[src/rtl/tau_memory_pkg.sv]
// Shared memory-subsystem definitions: default bus widths, RAM access codes
// and the grant encoding used by the port arbiters.
package tau_memory_pkg;

    localparam int unsigned ADDRESS_WIDTH_DEFAULT = 16;
    localparam int unsigned DATA_WIDTH_DEFAULT    = 16;

    localparam logic RW_READ  = 1'b0;
    localparam logic RW_WRITE = 1'b1;

    typedef enum logic {
        GRANT_FETCH = 1'b0,
        GRANT_DATA  = 1'b1
    } grant_t;

endpackage

[src/rtl/rr_arbiter_2.sv]
// Two-requester round-robin arbiter. Bit 0 is the fetch port, bit 1 the data port.
// A grant is always taken (ready == grant), so every grant updates last_grant.
module rr_arbiter_2
    import tau_memory_pkg::*;
(
    input  logic       clock,
    input  logic       reset,
    input  logic [1:0] request,
    output logic [1:0] grant
);

    grant_t last_grant;

    // Lone requester wins outright; under contention the other port goes next.
    always_comb begin
        grant = 2'b00;
        if (!reset) begin
            case (request)
                2'b01:   grant = 2'b01;
                2'b10:   grant = 2'b10;
                2'b11:   grant = (last_grant == GRANT_FETCH) ? 2'b10 : 2'b01;
                default: grant = 2'b00;
            endcase
        end
    end

    always_ff @(posedge clock) begin
        if (reset) begin
            last_grant <= GRANT_FETCH;
        end else if (grant[1]) begin
            last_grant <= GRANT_DATA;
        end else if (grant[0]) begin
            last_grant <= GRANT_FETCH;
        end
    end

endmodule

[src/rtl/ram_port_arbiter.sv]
// Shares one synchronous single-port RAM between an instruction-fetch port and
// a load/store port; one access per cycle, response exactly one cycle later.
module ram_port_arbiter
    import tau_memory_pkg::*;
#(
    parameter int unsigned ADDRESS_WIDTH = ADDRESS_WIDTH_DEFAULT,
    parameter int unsigned DATA_WIDTH    = DATA_WIDTH_DEFAULT
) (
    input  logic                     clock,
    input  logic                     reset,

    input  logic                     fetch_req_valid,
    output logic                     fetch_req_ready,
    input  logic [ADDRESS_WIDTH-1:0] fetch_address,
    output logic                     fetch_resp_valid,
    output logic [DATA_WIDTH-1:0]    fetch_resp_data,

    input  logic                     data_req_valid,
    output logic                     data_req_ready,
    input  logic                     data_req_rw,
    input  logic [ADDRESS_WIDTH-1:0] data_address,
    input  logic [DATA_WIDTH-1:0]    data_write_data,
    output logic                     data_resp_valid,
    output logic [DATA_WIDTH-1:0]    data_resp_data,

    output logic                     ram_enable,
    output logic                     ram_rw,
    output logic [ADDRESS_WIDTH-1:0] ram_address,
    output logic [DATA_WIDTH-1:0]    ram_data_in,
    input  logic [DATA_WIDTH-1:0]    ram_data_out
);

    logic [1:0] grant;
    logic       fetch_pending;
    logic       data_pending;

    rr_arbiter_2 u_rr_arbiter (
        .clock   (clock),
        .reset   (reset),
        .request ({data_req_valid, fetch_req_valid}),
        .grant   (grant)
    );

    assign fetch_req_ready = grant[0];
    assign data_req_ready  = grant[1];

    // Steer the winner onto the RAM; fetch is always a read.
    always_comb begin
        ram_enable  = |grant;
        ram_rw      = RW_READ;
        ram_address = fetch_address;
        ram_data_in = '0;
        if (grant[1]) begin
            ram_rw      = data_req_rw;
            ram_address = data_address;
            ram_data_in = data_write_data;
        end
    end

    always_ff @(posedge clock) begin
        if (reset) begin
            fetch_pending <= 1'b0;
            data_pending  <= 1'b0;
        end else begin
            fetch_pending <= grant[0];
            data_pending  <= grant[1];
        end
    end

    // Masking with reset drops the response of an access accepted just before reset.
    assign fetch_resp_valid = fetch_pending & ~reset;
    assign data_resp_valid  = data_pending & ~reset;
    assign fetch_resp_data  = ram_data_out;
    assign data_resp_data   = ram_data_out;

endmodule
[config.mk]
export PLATFORM = asap7
export DESIGN_NAME = ram_port_arbiter
export DESIGN_NICKNAME = d
export VERILOG_FILES = /design/src/rtl/tau_memory_pkg.sv /design/src/rtl/rr_arbiter_2.sv /design/src/rtl/ram_port_arbiter.sv
export SDC_FILE = /design/constraint.sdc
export NUM_CORES = 1
export LEC_CHECK = 0
export BUFFER_PORTS_ARGS = -buffer_cell BUFx2_ASAP7_75t_R
export CAP_MARGIN = 20
export CORE_MARGIN = 1
export CORE_UTILIZATION = 30
export CORNER = WC
export DETAILED_ROUTE_END_ITERATION = 10
export PLACE_DENSITY = 0.87
export SLEW_MARGIN = 0
export SYNTH_ARGS = -nofsm -noshare
export SYNTH_HDL_FRONTEND = slang
export SYNTH_SLANG_ARGS = --single-unit
[constraint.sdc]
# times in ps, capacitances in fF
create_clock -name clock -period 1004 [get_ports clock]
set_input_delay 150.6 -clock clock [delete_from_list [all_inputs] [get_ports clock]]
set_output_delay 150.6 -clock clock [all_outputs]
set_load 2 [all_outputs]
[asap7_excerpts/config.mk]
# Some lines of asap7/config.mk
# A value set with ?= is a default, which the design's own settings replace.
export DONT_USE_CELLS          = *x1p*_ASAP7* *xp*_ASAP7*
export DONT_USE_CELLS          += SDF* ICG*
export PLACE_DENSITY ?= 0.60
export MIN_ROUTING_LAYER       ?= M2
export MIN_CLK_ROUTING_LAYER   ?= M4
export MAX_ROUTING_LAYER       ?= M7
[asap7_excerpts/tech.lef]
# Some lines of asap7/lef/asap7_tech_1x_201209.lef
LAYER M2
  TYPE ROUTING ;
  DIRECTION HORIZONTAL ;
  WIDTH 0.018 ;
  PITCH 0.045 0.036 ;
END M2
LAYER M3
  TYPE ROUTING ;
  DIRECTION VERTICAL ;
  PITCH 0.036 ;
  WIDTH 0.018 ;
END M3
LAYER M4
  TYPE ROUTING ;
  DIRECTION HORIZONTAL ;
  PITCH 0.048 ;
  WIDTH 0.024 ;
END M4
LAYER M5
  TYPE ROUTING ;
  DIRECTION VERTICAL ;
  PITCH 0.048 ;
  WIDTH 0.024 ;
END M5
LAYER M6
  TYPE ROUTING ;
  DIRECTION HORIZONTAL ;
  PITCH 0.064 ;
  WIDTH 0.032 ;
END M6
LAYER M7
  TYPE ROUTING ;
  DIRECTION VERTICAL ;
  PITCH 0.064 ;
  WIDTH 0.032 ;
  TYPE ROUTING ;
  DIRECTION VERTICAL ;
END M7
# Some lines of asap7/lef/asap7sc7p5t_28_R_1x_220121a.lef
SITE asap7sc7p5t
  CLASS CORE ;
  SIZE 0.054 BY 0.270 ;
END asap7sc7p5t
[asap7_excerpts/setRC.tcl]
# Some lines of asap7/setRC.tcl
# kohm/um and fF/um, for estimates until the routed wires are extracted.
set_layer_rc -layer M2 -resistance 4.62311E-02 -capacitance 1.84542E-01
set_layer_rc -layer M3 -resistance 3.63251E-02 -capacitance 1.53955E-01
set_layer_rc -layer M4 -resistance 2.03083E-02 -capacitance 1.89434E-01
set_layer_rc -layer M5 -resistance 1.93005E-02 -capacitance 1.71593E-01
set_layer_rc -layer M6 -resistance 1.18619E-02 -capacitance 1.76146E-01
set_layer_rc -layer M7 -resistance 1.25311E-02 -capacitance 1.47030E-01
set_wire_rc -signal -resistance 3.23151E-02 -capacitance 1.73323E-01
set_wire_rc -clock -resistance 5.13971E-02 -capacitance 1.44549E-01
[asap7_excerpts/cells.lib]
/* Excerpt of the cell library that the flow read, with its values unchanged. It holds, for a
   selection of cell families, the type with the most total area after synthesis (run 1). It also
   covers part of the worst setup path after layout (run 1). Delay tables are given for some arcs of
   that path. All files have the units and conditions of the first. Other cells, attributes and
   tables are omitted. */
/* asap7/lib/NLDM/asap7sc7p5t_AO_RVT_SS_nldm_211120.lib.gz */
library (asap7sc7p5t_AO_RVT_SS_nldm_211120) {
  delay_model : table_lookup;
  capacitive_load_unit (1,ff);
  leakage_power_unit : "1pW";
  time_unit : "1ps";
  voltage_unit : "1V";
  input_threshold_pct_fall : 50;
  input_threshold_pct_rise : 50;
  nom_temperature : 100;
  nom_voltage : 0.63;
  output_threshold_pct_fall : 50;
  output_threshold_pct_rise : 50;
  slew_lower_threshold_pct_fall : 10;
  slew_lower_threshold_pct_rise : 10;
  slew_upper_threshold_pct_fall : 90;
  slew_upper_threshold_pct_rise : 90;
  operating_conditions (PVT_0P63V_100C) {
    process : 1;
    temperature : 100;
    voltage : 0.63;
  }
  cell (AO21x2_ASAP7_75t_R) {
    area : 0.10206;
    leakage_power () {
      value : 2239.41;
    }
    pin (Y) {
      direction : output;
      function : "(A1 * A2) + (B)";
      max_capacitance : 92.16;
    }
    pin (A1) {
      direction : input;
      capacitance : 0.514953;
      rise_capacitance : 0.514953;
      fall_capacitance : 0.508024;
    }
    pin (A2) {
      direction : input;
      capacitance : 0.529686;
      rise_capacitance : 0.529686;
      fall_capacitance : 0.529582;
    }
    pin (B) {
      direction : input;
      capacitance : 0.530288;
      rise_capacitance : 0.526534;
      fall_capacitance : 0.530288;
    }
  }
}
/* asap7/lib/NLDM/asap7sc7p5t_INVBUF_RVT_SS_nldm_220122.lib.gz */
library (asap7sc7p5t_INVBUF_RVT_SS_nldm_211120) {
  lu_table_template (delay_template_7x7_x1) {
    variable_1 : input_net_transition;
    variable_2 : total_output_net_capacitance;
  }
  cell (BUFx2_ASAP7_75t_R) {
    area : 0.0729;
    leakage_power () {
      value : 1885.9;
    }
    pin (Y) {
      direction : output;
      function : "A";
      max_capacitance : 92.16;
      timing () {
        related_pin : "A";
        timing_sense : positive_unate;
        timing_type : combinational;
        cell_fall (delay_template_7x7_x1) {
          index_1 ("5, 10, 20, 40, 80, 160, 320");
          index_2 ("1.44, 2.88, 5.76, 11.52, 23.04, 46.08, 92.16");
          values ( \
            "27.6902, 32.3373, 40.2369, 54.6986, 82.7959, 138.678, 250.223", \
            "29.3422, 33.9744, 41.8852, 56.3616, 84.4575, 140.361, 251.908", \
            "32.9584, 37.607, 45.5072, 60.0092, 88.1342, 144.035, 255.588", \
            "39.9892, 44.6455, 52.5143, 66.8659, 94.9252, 150.788, 262.339", \
            "51.0861, 56.051, 64.2226, 78.8034, 106.827, 162.144, 273.686", \
            "65.5947, 71.0918, 79.6918, 94.6481, 122.853, 178.479, 288.892", \
            "84.2326, 90.3932, 99.7744, 115.247, 143.56, 199.475, 310.949" \
          );
        }
      }
    }
    pin (A) {
      direction : input;
      capacitance : 0.5065;
      rise_capacitance : 0.5065;
      fall_capacitance : 0.506375;
    }
  }
  cell (INVx4_ASAP7_75t_R) {
    area : 0.08748;
    pin (Y) {
      direction : output;
      function : "!A";
      max_capacitance : 184.32;
      timing () {
        related_pin : "A";
        timing_sense : negative_unate;
        timing_type : combinational;
        cell_fall (delay_template_7x7_x1) {
          index_1 ("5, 10, 20, 40, 80, 160, 320");
          index_2 ("2.88, 5.76, 11.52, 23.04, 46.08, 92.16, 184.32");
          values ( \
            "7.70976, 11.2413, 18.2451, 32.2159, 60.1782, 116.112, 227.898", \
            "9.56496, 13.1347, 20.1504, 34.0861, 62.0793, 117.882, 229.699", \
            "12.7485, 16.8706, 24.0388, 38.1007, 66.0984, 121.776, 233.512", \
            "17.1784, 22.9865, 31.6428, 45.6489, 73.6816, 129.7, 241.129", \
            "23.169, 31.2518, 43.417, 60.9618, 89.1489, 144.35, 255.389", \
            "31.1597, 42.3885, 59.3723, 84.2743, 119.596, 175.844, 287.706", \
            "41.7039, 57.6585, 81.3109, 115.935, 165.69, 236.954, 350.07" \
          );
        }
      }
    }
    pin (A) {
      direction : input;
      capacitance : 2.17094;
      rise_capacitance : 2.17094;
      fall_capacitance : 2.16903;
    }
  }
}
/* asap7/lib/NLDM/asap7sc7p5t_OA_RVT_SS_nldm_211120.lib.gz */
library (asap7sc7p5t_OA_RVT_SS_nldm_211120) {
  lu_table_template (delay_template_7x7_x1) {
    variable_1 : input_net_transition;
    variable_2 : total_output_net_capacitance;
  }
  cell (OAI21x1_ASAP7_75t_R) {
    area : 0.11664;
    pin (Y) {
      direction : output;
      function : "(!A1 * !A2) + (!B)";
      max_capacitance : 46.08;
      timing () {
        related_pin : "A2";
        timing_sense : negative_unate;
        timing_type : combinational;
        cell_rise (delay_template_7x7_x1) {
          index_1 ("5, 10, 20, 40, 80, 160, 320");
          index_2 ("0.72, 1.44, 2.88, 5.76, 11.52, 23.04, 46.08");
          values ( \
            "15.0176, 19.6374, 28.8024, 47.0691, 83.5024, 156.346, 302.021", \
            "16.3733, 20.9956, 30.1969, 48.4706, 84.9119, 157.78, 303.42", \
            "18.913, 23.5581, 32.7193, 51.0865, 87.5827, 160.341, 305.983", \
            "23.016, 28.2691, 37.8724, 56.1437, 92.663, 165.4, 311.097", \
            "28.5238, 35.1494, 46.5346, 66.335, 102.907, 175.657, 321.127", \
            "35.9965, 44.2445, 58.6975, 82.664, 122.738, 195.824, 341.827", \
            "45.8572, 56.72, 75.1071, 105.351, 154.094, 237.068, 381.341" \
          );
        }
      }
    }
    pin (A1) {
      direction : input;
      capacitance : 1.02824;
      rise_capacitance : 1.02824;
      fall_capacitance : 1.01848;
    }
    pin (A2) {
      direction : input;
      capacitance : 0.874367;
      rise_capacitance : 0.874367;
      fall_capacitance : 0.872499;
    }
    pin (B) {
      direction : input;
      capacitance : 1.16756;
      rise_capacitance : 1.16664;
      fall_capacitance : 1.16756;
    }
  }
}
/* asap7/lib/NLDM/asap7sc7p5t_SEQ_RVT_SS_nldm_220123.lib */
library (asap7sc7p5t_SEQ_RVT_SS_nldm_220123) {
  cell (DFFHQNx1_ASAP7_75t_R) {
    area : 0.2916;
    leakage_power () {
      value : 3148.24;
    }
    pin (QN) {
      direction : output;
      function : "IQN";
      max_capacitance : 46.08;
    }
    pin (CLK) {
      direction : input;
      capacitance : 0.446638;
      rise_capacitance : 0.446567;
      fall_capacitance : 0.446638;
    }
    pin (D) {
      direction : input;
      capacitance : 0.524726;
      rise_capacitance : 0.524726;
      fall_capacitance : 0.518657;
    }
    ff (IQN,IQNN) {
      clocked_on : "CLK";
      next_state : "!D";
    }
  }
}
/* asap7/lib/NLDM/asap7sc7p5t_SIMPLE_RVT_SS_nldm_211120.lib.gz */
library (asap7sc7p5t_SIMPLE_RVT_SS_nldm_211120) {
  cell (AND2x2_ASAP7_75t_R) {
    area : 0.08748;
    leakage_power () {
      value : 2258.46;
    }
    pin (Y) {
      direction : output;
      function : "(A * B)";
      max_capacitance : 92.16;
    }
    pin (A) {
      direction : input;
      capacitance : 0.447496;
      rise_capacitance : 0.447496;
      fall_capacitance : 0.437154;
    }
    pin (B) {
      direction : input;
      capacitance : 0.490388;
      rise_capacitance : 0.489888;
      fall_capacitance : 0.490388;
    }
  }
}
# --- Yosys cells after proc, flatten, opt, wreduce, memory -nomap -nowiden ---
# Index checks and enable logic that the tools add are counted.
totals:
  latch_bits: 0
  mem_bits_ro: 0
  register_bits: 3
  word_cells: 19
  output_inout_bits: 70
  mem_count: 0
  ram_bits: 0
op_classes:
  mul: 0
  n_reduce_logical: 2
  n_mux: 8
  shifts: 0
  magnitude_cmp: 0
  bitwise: 3
  n_eq_ne: 3
  add_sub_neg: 0
  div: 0
op_table:
  columns: ["op", "count"]
  rows:
  - ["$mux W16", 2]
  - ["$pmux W2 S3", 1]
  - ["$eq A2 B2 Y1 const B", 2]
  - ["$mux W2", 2]
  - ["$mux W1", 3]
  - ["$and A1 B1 Y1", 2]
  - ["$eq A2 B1 Y1 const B", 1]
  - ["$reduce_bool A2 Y1", 1]
  - ["$reduce_or A2 Y1", 1]
  - ["$not A1 Y1", 1]

# --- Depth between registers and ports, before layout ---
# Gate-level depths: netlist (run 1).
depth:
  word_depth: 5
  ltp_mapped: 7
  depth_no_buf: 6

# --- Cells and area by module ---
# From an unflattened synthesis (run 1), not the netlist that was laid out.
unflattened:
  cells_unflattened: 103
  area_unflattened_um2: 9.404
by_module_without_submodules:
  columns: ["mod", "area_per_inst_um2", "n_inst", "cells_each"]
  rows:
  - ["ram_port_arbiter", 8.413, 1, 94]
  - ["rr_arbiter_2", 0.991, 1, 9]

# --- Least setup slack after synthesis (run 1) ---
# No wires, ideal clock.
synth_path:
  path_type: "input to output"
  from: "input port reset"
  to: "output port ram_address[10]"
  required_time_ps: 853.4
  setup_slack_ps: 499.1
  cell_stages: 7
  arrival_time_ps: 354.3
  path_cell_list: "INVx2 AND2x4 OAI21x1 INVx4 BUFx6f AND2x2 AO21x2"
synth_between:
  elab_chain_cells: 2
synth_rtl:
  columns: ["element", "line_no", "text"]
  rows:
  - ["from (decl)", "ram_port_arbiter.sv:10", "input logic reset,"]
  - ["$mux W2", "rr_arbiter_2.sv:17", "if (!reset) begin"]
  - ["$mux W16", "ram_port_arbiter.sv:53", "if (grant[1]) begin"]
  - ["to (decl)", "ram_port_arbiter.sv:28", "output logic [ADDRESS_WIDTH-1:0] ram_address,"]
# Every way passes these cells.

# --- Worst setup path after layout (run 1) ---
layout_path:
  from: "input port fetch_req_valid"
  to: "output port ram_address[11]"
layout_between:
  elab_chain_cells: 4
layout_rtl:
  columns: ["element", "line_no", "text"]
  rows:
  - ["from (decl)", "ram_port_arbiter.sv:12", "input logic fetch_req_valid,"]
  - ["$eq A2 B2 Y1 / $eq A2 B1 Y1 (equally long branches)", "rr_arbiter_2.sv:18", "case (request)"]
  - ["$pmux W2 S3 *", "rr_arbiter_2.sv:18", null]
  - ["$mux W2 *", "rr_arbiter_2.sv:17", null]
  - ["$mux W16 *", "ram_port_arbiter.sv:53", null]
# Mark *: on every way between the ends. The rest lies on a longest branch, timed or not.

# --- Use of the excerpt's cells after synthesis (run 1) ---
synth_cells_by_type:
  columns: ["lib_cell", "count", "area_um2"]
  rows:
  - ["AND2x2", 33, 2.887]
  - ["BUFx2", 33, 2.406]
  - ["AO21x2", 12, 1.225]
  - ["DFFHQNx1", 3, 0.875]
  - ["OAI21x1", 1, 0.117]
  - ["INVx4", 1, 0.087]
  - ["types not in the excerpt (10)", 19, 1.750]
  - ["all cells", 102, 9.346]

# --- Slew, load and delay along the final worst setup path (run 1) ---
# Extracted parasitics: loads include the wires, and delays are computed at the effective capacitance, not at the whole load.
layout_path_start:
  path_type: "input to output"
  port_arrival_ps: 150.6
layout_path_arcs:
  columns: ["lib_cell", "arc", "edge_in_out", "input_wire_delay_ps", "in_slew_ps", "fanout", "load_cap_fF", "cell_delay_ps"]
  rows:
  - ["BUFx2", "A to Y", "rise to rise", 0.0, 0.1, 5, 3.00, 28.2]
  - ["INVx1", "A to Y", "rise to fall", 0.2, 27.7, 1, 0.92, 16.4]
  - ["OAI21x1", "A2 to Y", "fall to rise", 0.0, 16.4, 18, 13.36, 97.3]
  - ["INVx4", "A to Y", "rise to fall", 1.6, 207.3, 34, 19.66, 81.2]
  - ["AND2x2", "B to Y", "fall to fall", 7.9, 113.9, 1, 0.57, 55.4]
  - ["AO21x2", "B to Y", "fall to fall", 0.0, 15.5, 1, 0.65, 38.1]
  - ["BUFx2", "A to Y", "fall to fall", 0.1, 18.4, 1, 2.26, 34.9]
layout_capture:
  arrival_time_ps: 512.2
  required_time_ps: 853.4
  setup_slack_ps: 341.2

==> metrics.yaml, run 1 <==
run_status: "complete, no violations"
drt_iter0_markers: 1
crit_chain: "BUFx2, INVx1, OAI21x1, INVx4, AND2x2, AO21x2, BUFx2"
num_rows: 20
crit_path_top_delay_cell: "OAI21x1"
cts_setup_buffers: 0
crit_path_max_fanout: 34
cts_sinks: 3
grt_usage: 0.05207
dieHeight_um: 7.581
grt_max_degree: 35
grt_pass1_vias: 1025
synth.distinct_cells: 16
wl_m3_um: 88
wl_m2_um: 77
setup_tns_ps: 0
dr_wl_m4_um: 44
postRouteAntennaNets: 0
synth_top_area_frac: 0.3089
core_area_um2: 29.74
synth_area_um2: 9.346
htree_num_levels: 1
p_per_area_nw_per_um2: 1256
portBuffers: 90
reg2reg_slack_ps: 755
gp_congestion: 0.4965
syn_nets: 171
rsz0062_at_grt: "false"
routedWlPerCell_um: 1.295
netlist_instances: 102
synth-simple-area-share: 0.3807
setup_violations: 0
clk_pin_slew_ps: 13
clock_skew_ps: 1.107
drc: 0
worst_ep_arrival_time_ps: 512
drt-pass1-iter-count: 2
ys_ff_latch: 3
wl_um: 259
synth_top_cell_by_area: "AND2x2"
top_layer_used: "M6"
clkLatencyLatePin_ps: 48
period_needed_ps: 662.8
dieArea_um2: 57.47
antenna_cells: 0
worstSetupEndpointType: "output port"
crit_path_frequent_cell: "BUFx2"
cpPeakStageDelay_ps: 97
synth_comb_area_leader: "simple AND/OR/NAND/NOR gates"
synthTopCellsByArea: "AND2x2 (31%), BUFx2 (26%), AO21x2 (13%), DFFHQNx1 (9.4%), AO21x1 (3.7%)"
grt.overflow.total: 0
cts_resized: 0
critPathRequiredTime_ps: 853
nets: 230
worstSetupPathType: "input port to output port"
ys_warn_count: 1
ios: 139
final-hold-violation-count: 0
dp.cells: 196
initial_core_util: 0.3142
vias: 979
synth_compound_area_frac: 0.2028
slew_headroom: 0.3522
syn_avg_cell_area_um2: 0.09163
fmax_mhz: 1509
synth-adder-area-share: 0
cts_tree: "done"
synth_xor_area_frac: 0
cts_inserted_buffers: 3
start_kind: "input port"
p_leak_uw: 0.2107
viasPerCell: 4.895
ys_seq_area_frac: 0.09360
final_common_cell: "BUFx2"
area_growth_pct: 56.00
grt_pass1_wl_um: 394
root_buffer: "BUFx2"
fp.dieW_um: 7.581
worstMarginPinSlew_ps: 207.3
clock_path_buffers: 2
hold_class: "flop to flop"
drive_gt1_frac: 0.9000
stdcell_count: 200
postCtsHoldBufs: 0
max-vdd-ir-drop_mv: 0.7654
hold_ws_ps: 117.6
report.final.slew_viol_count: 0
period_share: 0.6602
maxCapViolations: 0
hpwlAfterDp_um: 231.8
final_cell_mix: "BUFx2 (94), AND2x2 (33), AO21x2 (12), AO21x1 (4)"
[synth_stat cells]
master	instances
DFFHQNx1	3
INVx1	2
BUFx3	1
AND2x4	1
NAND2x1	1
AO21x2	12
BUFx2	33
BUFx6f	2
AND3x1	2
NOR2x1	3
OA21x2	2
AO21x1	4
INVx4	1
OAI21x1	1
AND2x2	33
INVx2	1
[stage by stage]
step	total power, uW	setup slack [ps]	util	cell area, um2
CTS	18.48	335.6	0.4902	14.58
detailed placement	14.09	335.5	0.4804	14.29
finish	18.31	341.2	0.4902	14.58
global route	19.13	313.3	0.4902	14.58
floorplan	11.55	499.1	-	9.346
global placement	14.02	338.9	0.4804	14.29
[where the power goes]
part,leakage (uW),total [uW],internal [uW],switching (uW)
Sequential,0.00844,3.11,2.99,0.115
Clock,0.00377,4.41,3.09,1.32
Combinational,0.198,10.8,6.35,4.23
Total,0.211,18.3,12.4,5.67
[area by class of cell]
cell class | count | area (um2)
sequential | 3 | 0.8748
inverter | 4 | 0.2333
multi-input combinational | 59 | 5.453
timing repair buffer | 90 | 6.561
tap | 40 | 1.166
clock buffer | 4 | 0.2916
fill | 156 | 15.16
[per-layer routing]
metal,vias up,track usage
M1,402,-
M2,382,0.09056
M3,104,0.08523
M4,75,0.04348
M5,16,0.03712
M6,0,0.008889
M7,-,0
[flip-flops by register name, indices dropped and copies added, names as in the netlist]
name,count
data_pending,1
u_rr_arbiter.last_grant,1
fetch_pending,1
[worst paths after layout]
kind | start | end | cells after the start
worst max register to register | u_rr_arbiter.last_grant | data_pending | 2
worst max-delay path | fetch_req_valid | ram_address[11] | 7
worst min register to register | u_rr_arbiter.last_grant | fetch_pending | 2
worst min-delay path | u_rr_arbiter.last_grant | fetch_pending | 2
[cell families (layout without fill, tap and decap cells)]
family	after synthesis	count (layout)
simple gates	40	40
compound gates	19	19
flops	3	3
buf+inv	40	98
[critical path, delay by kind of cell]
kind | cells | cell delay, ps
buffers and inverters | 4 | 161
AOI/OAI and AO/OA | 2 | 135
and+or+nand+nor | 1 | 55
No activity file was read; power rests on OpenSTA's default activity.
==> run 2, diff against run 1 <==
CORE_UTILIZATION = 28   (was 30)
PLACE_DENSITY = 0.82   (was 0.87)
clock period = 650 ps   (was 1004 ps; I/O delays follow)
==> run 2 against run 1 <==
Against the previous run: utilization fell by 3.7 points; via count rose by 5.7%; hold slack got worse by 41 ps; combinational power rose by 55%; critical endpoint is now ram_address[10]; largest cell class unchanged.
==> metrics.yaml, run 2 (synthesized netlist as in run 1, its figures left out) <==
final_cell_mix: "BUFx2 (95), AND2x2 (33), AO21x2 (12), AO21x1 (4)"
hold_class: "input port to flop"
crit_path_max_fanout: 34
postCtsHoldBufs: 0
fill_cells: 185
maxCapViolations: 0
holdCritStartpoint: "reset"
postRouteAntennaNets: 0
worst_ep_arrival_time_ps: 376
period_share: 0.7287
reg_top3: "data_pending x1, fetch_pending x1, u_rr_arbiter.last_grant x1"
rsz0062_at_grt: "false"
antenna_cells: 0
worstRegToRegCells: 3
fmax_mhz: 2111
drive_gt1_frac: 0.9006
root_buffer: "BUFx2"
final-hold-violation-count: 0
vias: 1035
clock_path_buffers: 2
setup_violations: 0
final_common_cell: "BUFx2"
worstSetupEndpointType: "output port"
worstSetupPathType: "input port to output port"
cts_setup_buffers: 0
max-vdd-ir-drop_mv: 1.084
start_kind: "input port"
wl_m2_um: 82
wl_um: 283
grt_pass1_vias: 1056
fp.dieW_um: 7.777
setup_tns_ps: 0
grt_usage: 0.05431
reg2reg_slack_ps: 408
p_leak_uw: 0.2118
final_core_util: 0.4533
p_per_area_nw_per_um2: 1934
rr_startpoint: "u_rr_arbiter.last_grant"
drc: 0
num_rows: 21
grt_max_degree: 35
slew_headroom: 0.7089
core_area_um2: 32.46
grt.overflow.total: 0
cts_resized: 0
viasPerCell: 5.099
dieArea_um2: 60.48
period_needed_ps: 473.7
grt_pass1_wl_um: 417
r2r_end: "data_pending"
routedWlPerCell_um: 1.394
nets: 231
report.final.slew_viol_count: 0
gp_congestion: 0.5209
ios: 139
clkLatencyLatePin_ps: 50
worstMarginPinSlew_ps: 93.16
min_to: "u_rr_arbiter.last_grant"
seq_area_um2: 0.8748
area_growth_pct: 57.41
cts_tree: "done"
run_status: "complete, no violations"
multi_input_area_um2: 5.453
drt_iter0_markers: 0
cts_inserted_buffers: 3
cts_sinks: 3
dr_wl_m4_um: 64
clock_skew_ps: 2.587
clk_pin_slew_ps: 15
portBuffers: 90
drt-pass1-iter-count: 1
htree_num_levels: 1
wl_m3_um: 86
critPathRequiredTime_ps: 553
dieHeight_um: 7.777
initial_core_util: 0.2880
hpwlAfterDp_um: 252.3
hold_path_depth: 2
[run 2: cell type report]
type / instances / share of cell area
clock buffers: 4 / 0.01982
inverters: 4 / 0.01586
multi-input cells: 59 / 0.3707
well taps: 42 / 0.08325
repair buffers: 91 / 0.4509
flip-flops and latches: 3 / 0.05946
[run 2: worst max path at each step]
| stage | from | end | slack [ps] | cells after the start |
|---|---|---|---|---|
| after floorplan | reset | ram_address[10] | 251 | 7 |
| after global placement | reset | ram_address[4] | 188 | 8 |
| after detailed placement | reset | ram_address[10] | 185 | 8 |
| after CTS | reset | ram_address[10] | 184 | 8 |
| after global routing | reset | ram_address[4] | 174 | 8 |
| final | reset | ram_address[10] | 176 | 8 |
[run 2: through the flow]
step                      area (um2)  hold WS [ps]  power, uW  cells  worst slack [ps]
after floorplan                9.346         92.36      17.76    102             251.3
after global placement         14.42         116.5      21.62    199             188.3
after detailed placement       14.42         118.4      21.73    199             184.8
after CTS                      14.71         74.64      28.82    203             184.2
after global routing           14.71         73.15      29.72    203             173.6
final                          14.71         76.18      28.45    203             176.3
[run 2: power by group]
| group | total, uW | internal, uW | switching [uW] |
|---|---|---|---|
| sequential | 4.80 | 4.61 | 0.178 |
| combinational | 16.7 | 9.82 | 6.63 |
| clock | 7.00 | 4.77 | 2.22 |
| total | 28.4 | 19.2 | 9.04 |
[run 2: worst max-delay path, stage by stage]
cell and delay, ps:
BUFx2 32, INVx2 22, AND2x4 31, OAI21x1 17
INVx4 42, AND2x2 49, AO21x2 38, BUFx2 34
[run 2: per-layer routing]
layer,global-route usage,vias up,part of all wire
M1,-,404,-
M2,0.08037,423,0.29
M3,0.08513,108,0.30
M4,0.06583,75,0.23
M5,0.04070,19,0.16
M6,0.008574,6,0.014
M7,0,-,0
==> run 3, diff against run 2 <==
CORE_UTILIZATION = 25   (was 28)
PLACE_DENSITY = 0.77   (was 0.82)
clock period = 390 ps   (was 650 ps; I/O delays follow)
==> run 3 against run 2 <==
Against the previous run: sequential power rose by 65%; hold slack got worse by 32 ps; critical path depth fell by 2; global-route usage barely moved; die area rose by 8.9%; clock power rose by 67%; final area rose by 11%; via count rose by 3.8%; combinational power rose by 98%; register-to-register slack got worse by 260 ps; routed wire length rose by 12%; worst setup slack got worse by 180 ps; critical path type is now flop to output port; critical endpoint is now ram_address[14].
==> metrics.yaml, run 3 (synthesized netlist as in run 1, its figures left out) <==
run_status: "complete, no violations"
worstMarginPinSlew_ps: 58.89
nets: 240
final-hold-violation-count: 0
clock_skew_ps: 1.914
hpwlAfterDp_um: 248.5
r2r_end: "fetch_pending"
stdcell_count: 214
dieArea_um2: 65.84
pwr-share-clk: 0.222
start_kind: "flop"
p_int_uw: 35.83
slew_headroom: 0.8160
setup_ws_ps: 1.113
reg2reg_slack_ps: 152
combPwrFrac: 0.628
min_to: "fetch_pending"
fmax_mhz: 2571
worstSetupEndpointType: "output port"
report.final.slew_viol_count: 0
area_growth_pct: 74.88
grt.overflow.total: 0
period_share: 0.9971
holdCritStartpoint: "fetch_req_valid"
crit_path_top_delay_cell: "DFFHQNx1"
vias: 1074
grt_pass1_vias: 1125
crit_path_max_fanout: 5
switching_share: 0.3152
drc: 0
antenna_cells: 0
pwr-share-seq: 0.150
grt_pass1_wl_um: 461
maxCapViolations: 0
final_common_cell: "BUFx2"
core_area_um2: 35.93
gp_congestion: 0.5166
p_per_area_nw_per_um2: 3224
clk_pin_slew_ps: 15
cts_inserted_buffers: 3
num_rows: 22
p_switching_uw: 16.61
worstSetupPathType: "flop to output port"
root_buffer: "BUFx2"
reg_top3: "data_pending x1, fetch_pending x1, u_rr_arbiter.last_grant x1"
cts_tree: "done"
setup_tns_ps: 0
portBuffers: 90
multi_input_area_um2: 5.511
drt_iter0_markers: 8
worst_ep_arrival_time_ps: 330
postRouteAntennaNets: 0
clkLatencyLatePin_ps: 50
p_leak_uw: 0.2497
wl_um: 318
clock_path_buffers: 2
ios: 139
htree_num_levels: 1
rsz0062_at_grt: "true"
period_needed_ps: 388.9
drt-pass1-iter-count: 3
hold_path_depth: 2
final_cell_mix: "BUFx2 (89), AND2x2 (32), AO21x2 (12), BUFx6f (11), AO21x1 (4)"
fp.dieW_um: 8.114
viasPerCell: 5.019
crit_chain: "OAI21x1, BUFx6f, INVx6, AND2x2, AO21x2, BUFx6f"
fill_cells: 204
initial_core_util: 0.2602
worstRegToRegCells: 4
hold_class: "input port to flop"
crit_path_frequent_cell: "BUFx6f"
cts_sinks: 3
critPathRequiredTime_ps: 332
grt_max_degree: 18
routedWlPerCell_um: 1.486
dieHeight_um: 8.114
cpPeakStageDelay_ps: 84
place_ws_ps: 18.51
setup_violations: 0
dp.cells: 202
drive_gt1_frac: 0.9059
rr_startpoint: "u_rr_arbiter.last_grant"
seq_area_um2: 0.8748
grt_usage: 0.05468
max-vdd-ir-drop_mv: 1.000
-- run 3: changes by cell type in the layout (fill, tap and decap cells not counted), sizes merged --
cell and delta:
INV +3, BUF +6
-- run 3: worst max-delay path by stage --
stage | from | to | slack (ps) | cells after the start
2_1_floorplan | u_rr_arbiter.last_grant | ram_address[10] | 43 | 5
3_3_place_gp | reset | ram_address[14] | 22 | 8
3_5_place_dp | reset | ram_address[4] | 19 | 8
4_1_cts | u_rr_arbiter.last_grant | ram_address[7] | 2 | 6
5_1_grt | u_rr_arbiter.last_grant | ram_address[9] | -11 | 6
6_report | u_rr_arbiter.last_grant | ram_address[14] | 1 | 6
-- run 3: routing by layer --
layer | part of all wire | global-route usage | routed length (um)
M2 | 0.31 | 0.09263 | 99
M3 | 0.38 | 0.09315 | 120
M4 | 0.15 | 0.03808 | 49
M5 | 0.14 | 0.04849 | 46
M6 | 0.0063 | 0.004921 | 2
M7 | 0 | 0 | 0
-- run 3: power groups by stage --
stage,combinational (uW),sequential [uW],clock [uW]
after floorplan,21.4,8.11,0
after global placement,27.8,8.14,0
after detailed placement,28.1,8.14,0
after CTS,29.6,7.90,11.9
after global routing,34.4,7.94,12.4
final,33.1,7.92,11.7
-- run 3: repair_timing --
action | CTS | global route
gates resized for setup | 2 | 24
cloned | 2 | 1
hold buffers | 0 | 0
setup endpoints to repair | 16 | 32
setup buffers | 4 | 1
pin swaps | 1 | 1
-- run 3: critical path, delay by kind of cell, from the launching register on --
family / cells / cell delay (ps)
flops: 1 / 84
buf+inv: 3 / 84
compound gates: 2 / 81
simple gates: 1 / 29
-- run 3: layout make-up --
class	instances	share of cell area
inverters	4	0.01606
repair buffers	97	0.4826
clock buffers	4	0.01784
well taps	44	0.07850
repair inverters	3	0.01427
flip-flops and latches	3	0.05352
multi-input cells	59	0.3372
-- run 3: stage by stage --
step	power, uW	cell area (um2)	hold WS (ps)	util
2_1_floorplan	29.50	9.346	53.36	-
3_3_place_gp	35.97	14.55	98.43	0.4050
3_5_place_dp	36.23	14.55	98.23	0.4050
4_1_cts	49.37	15.38	43.04	0.4282
5_1_grt	54.79	16.34	43.64	0.4550
6_report	52.69	16.34	43.93	0.4550
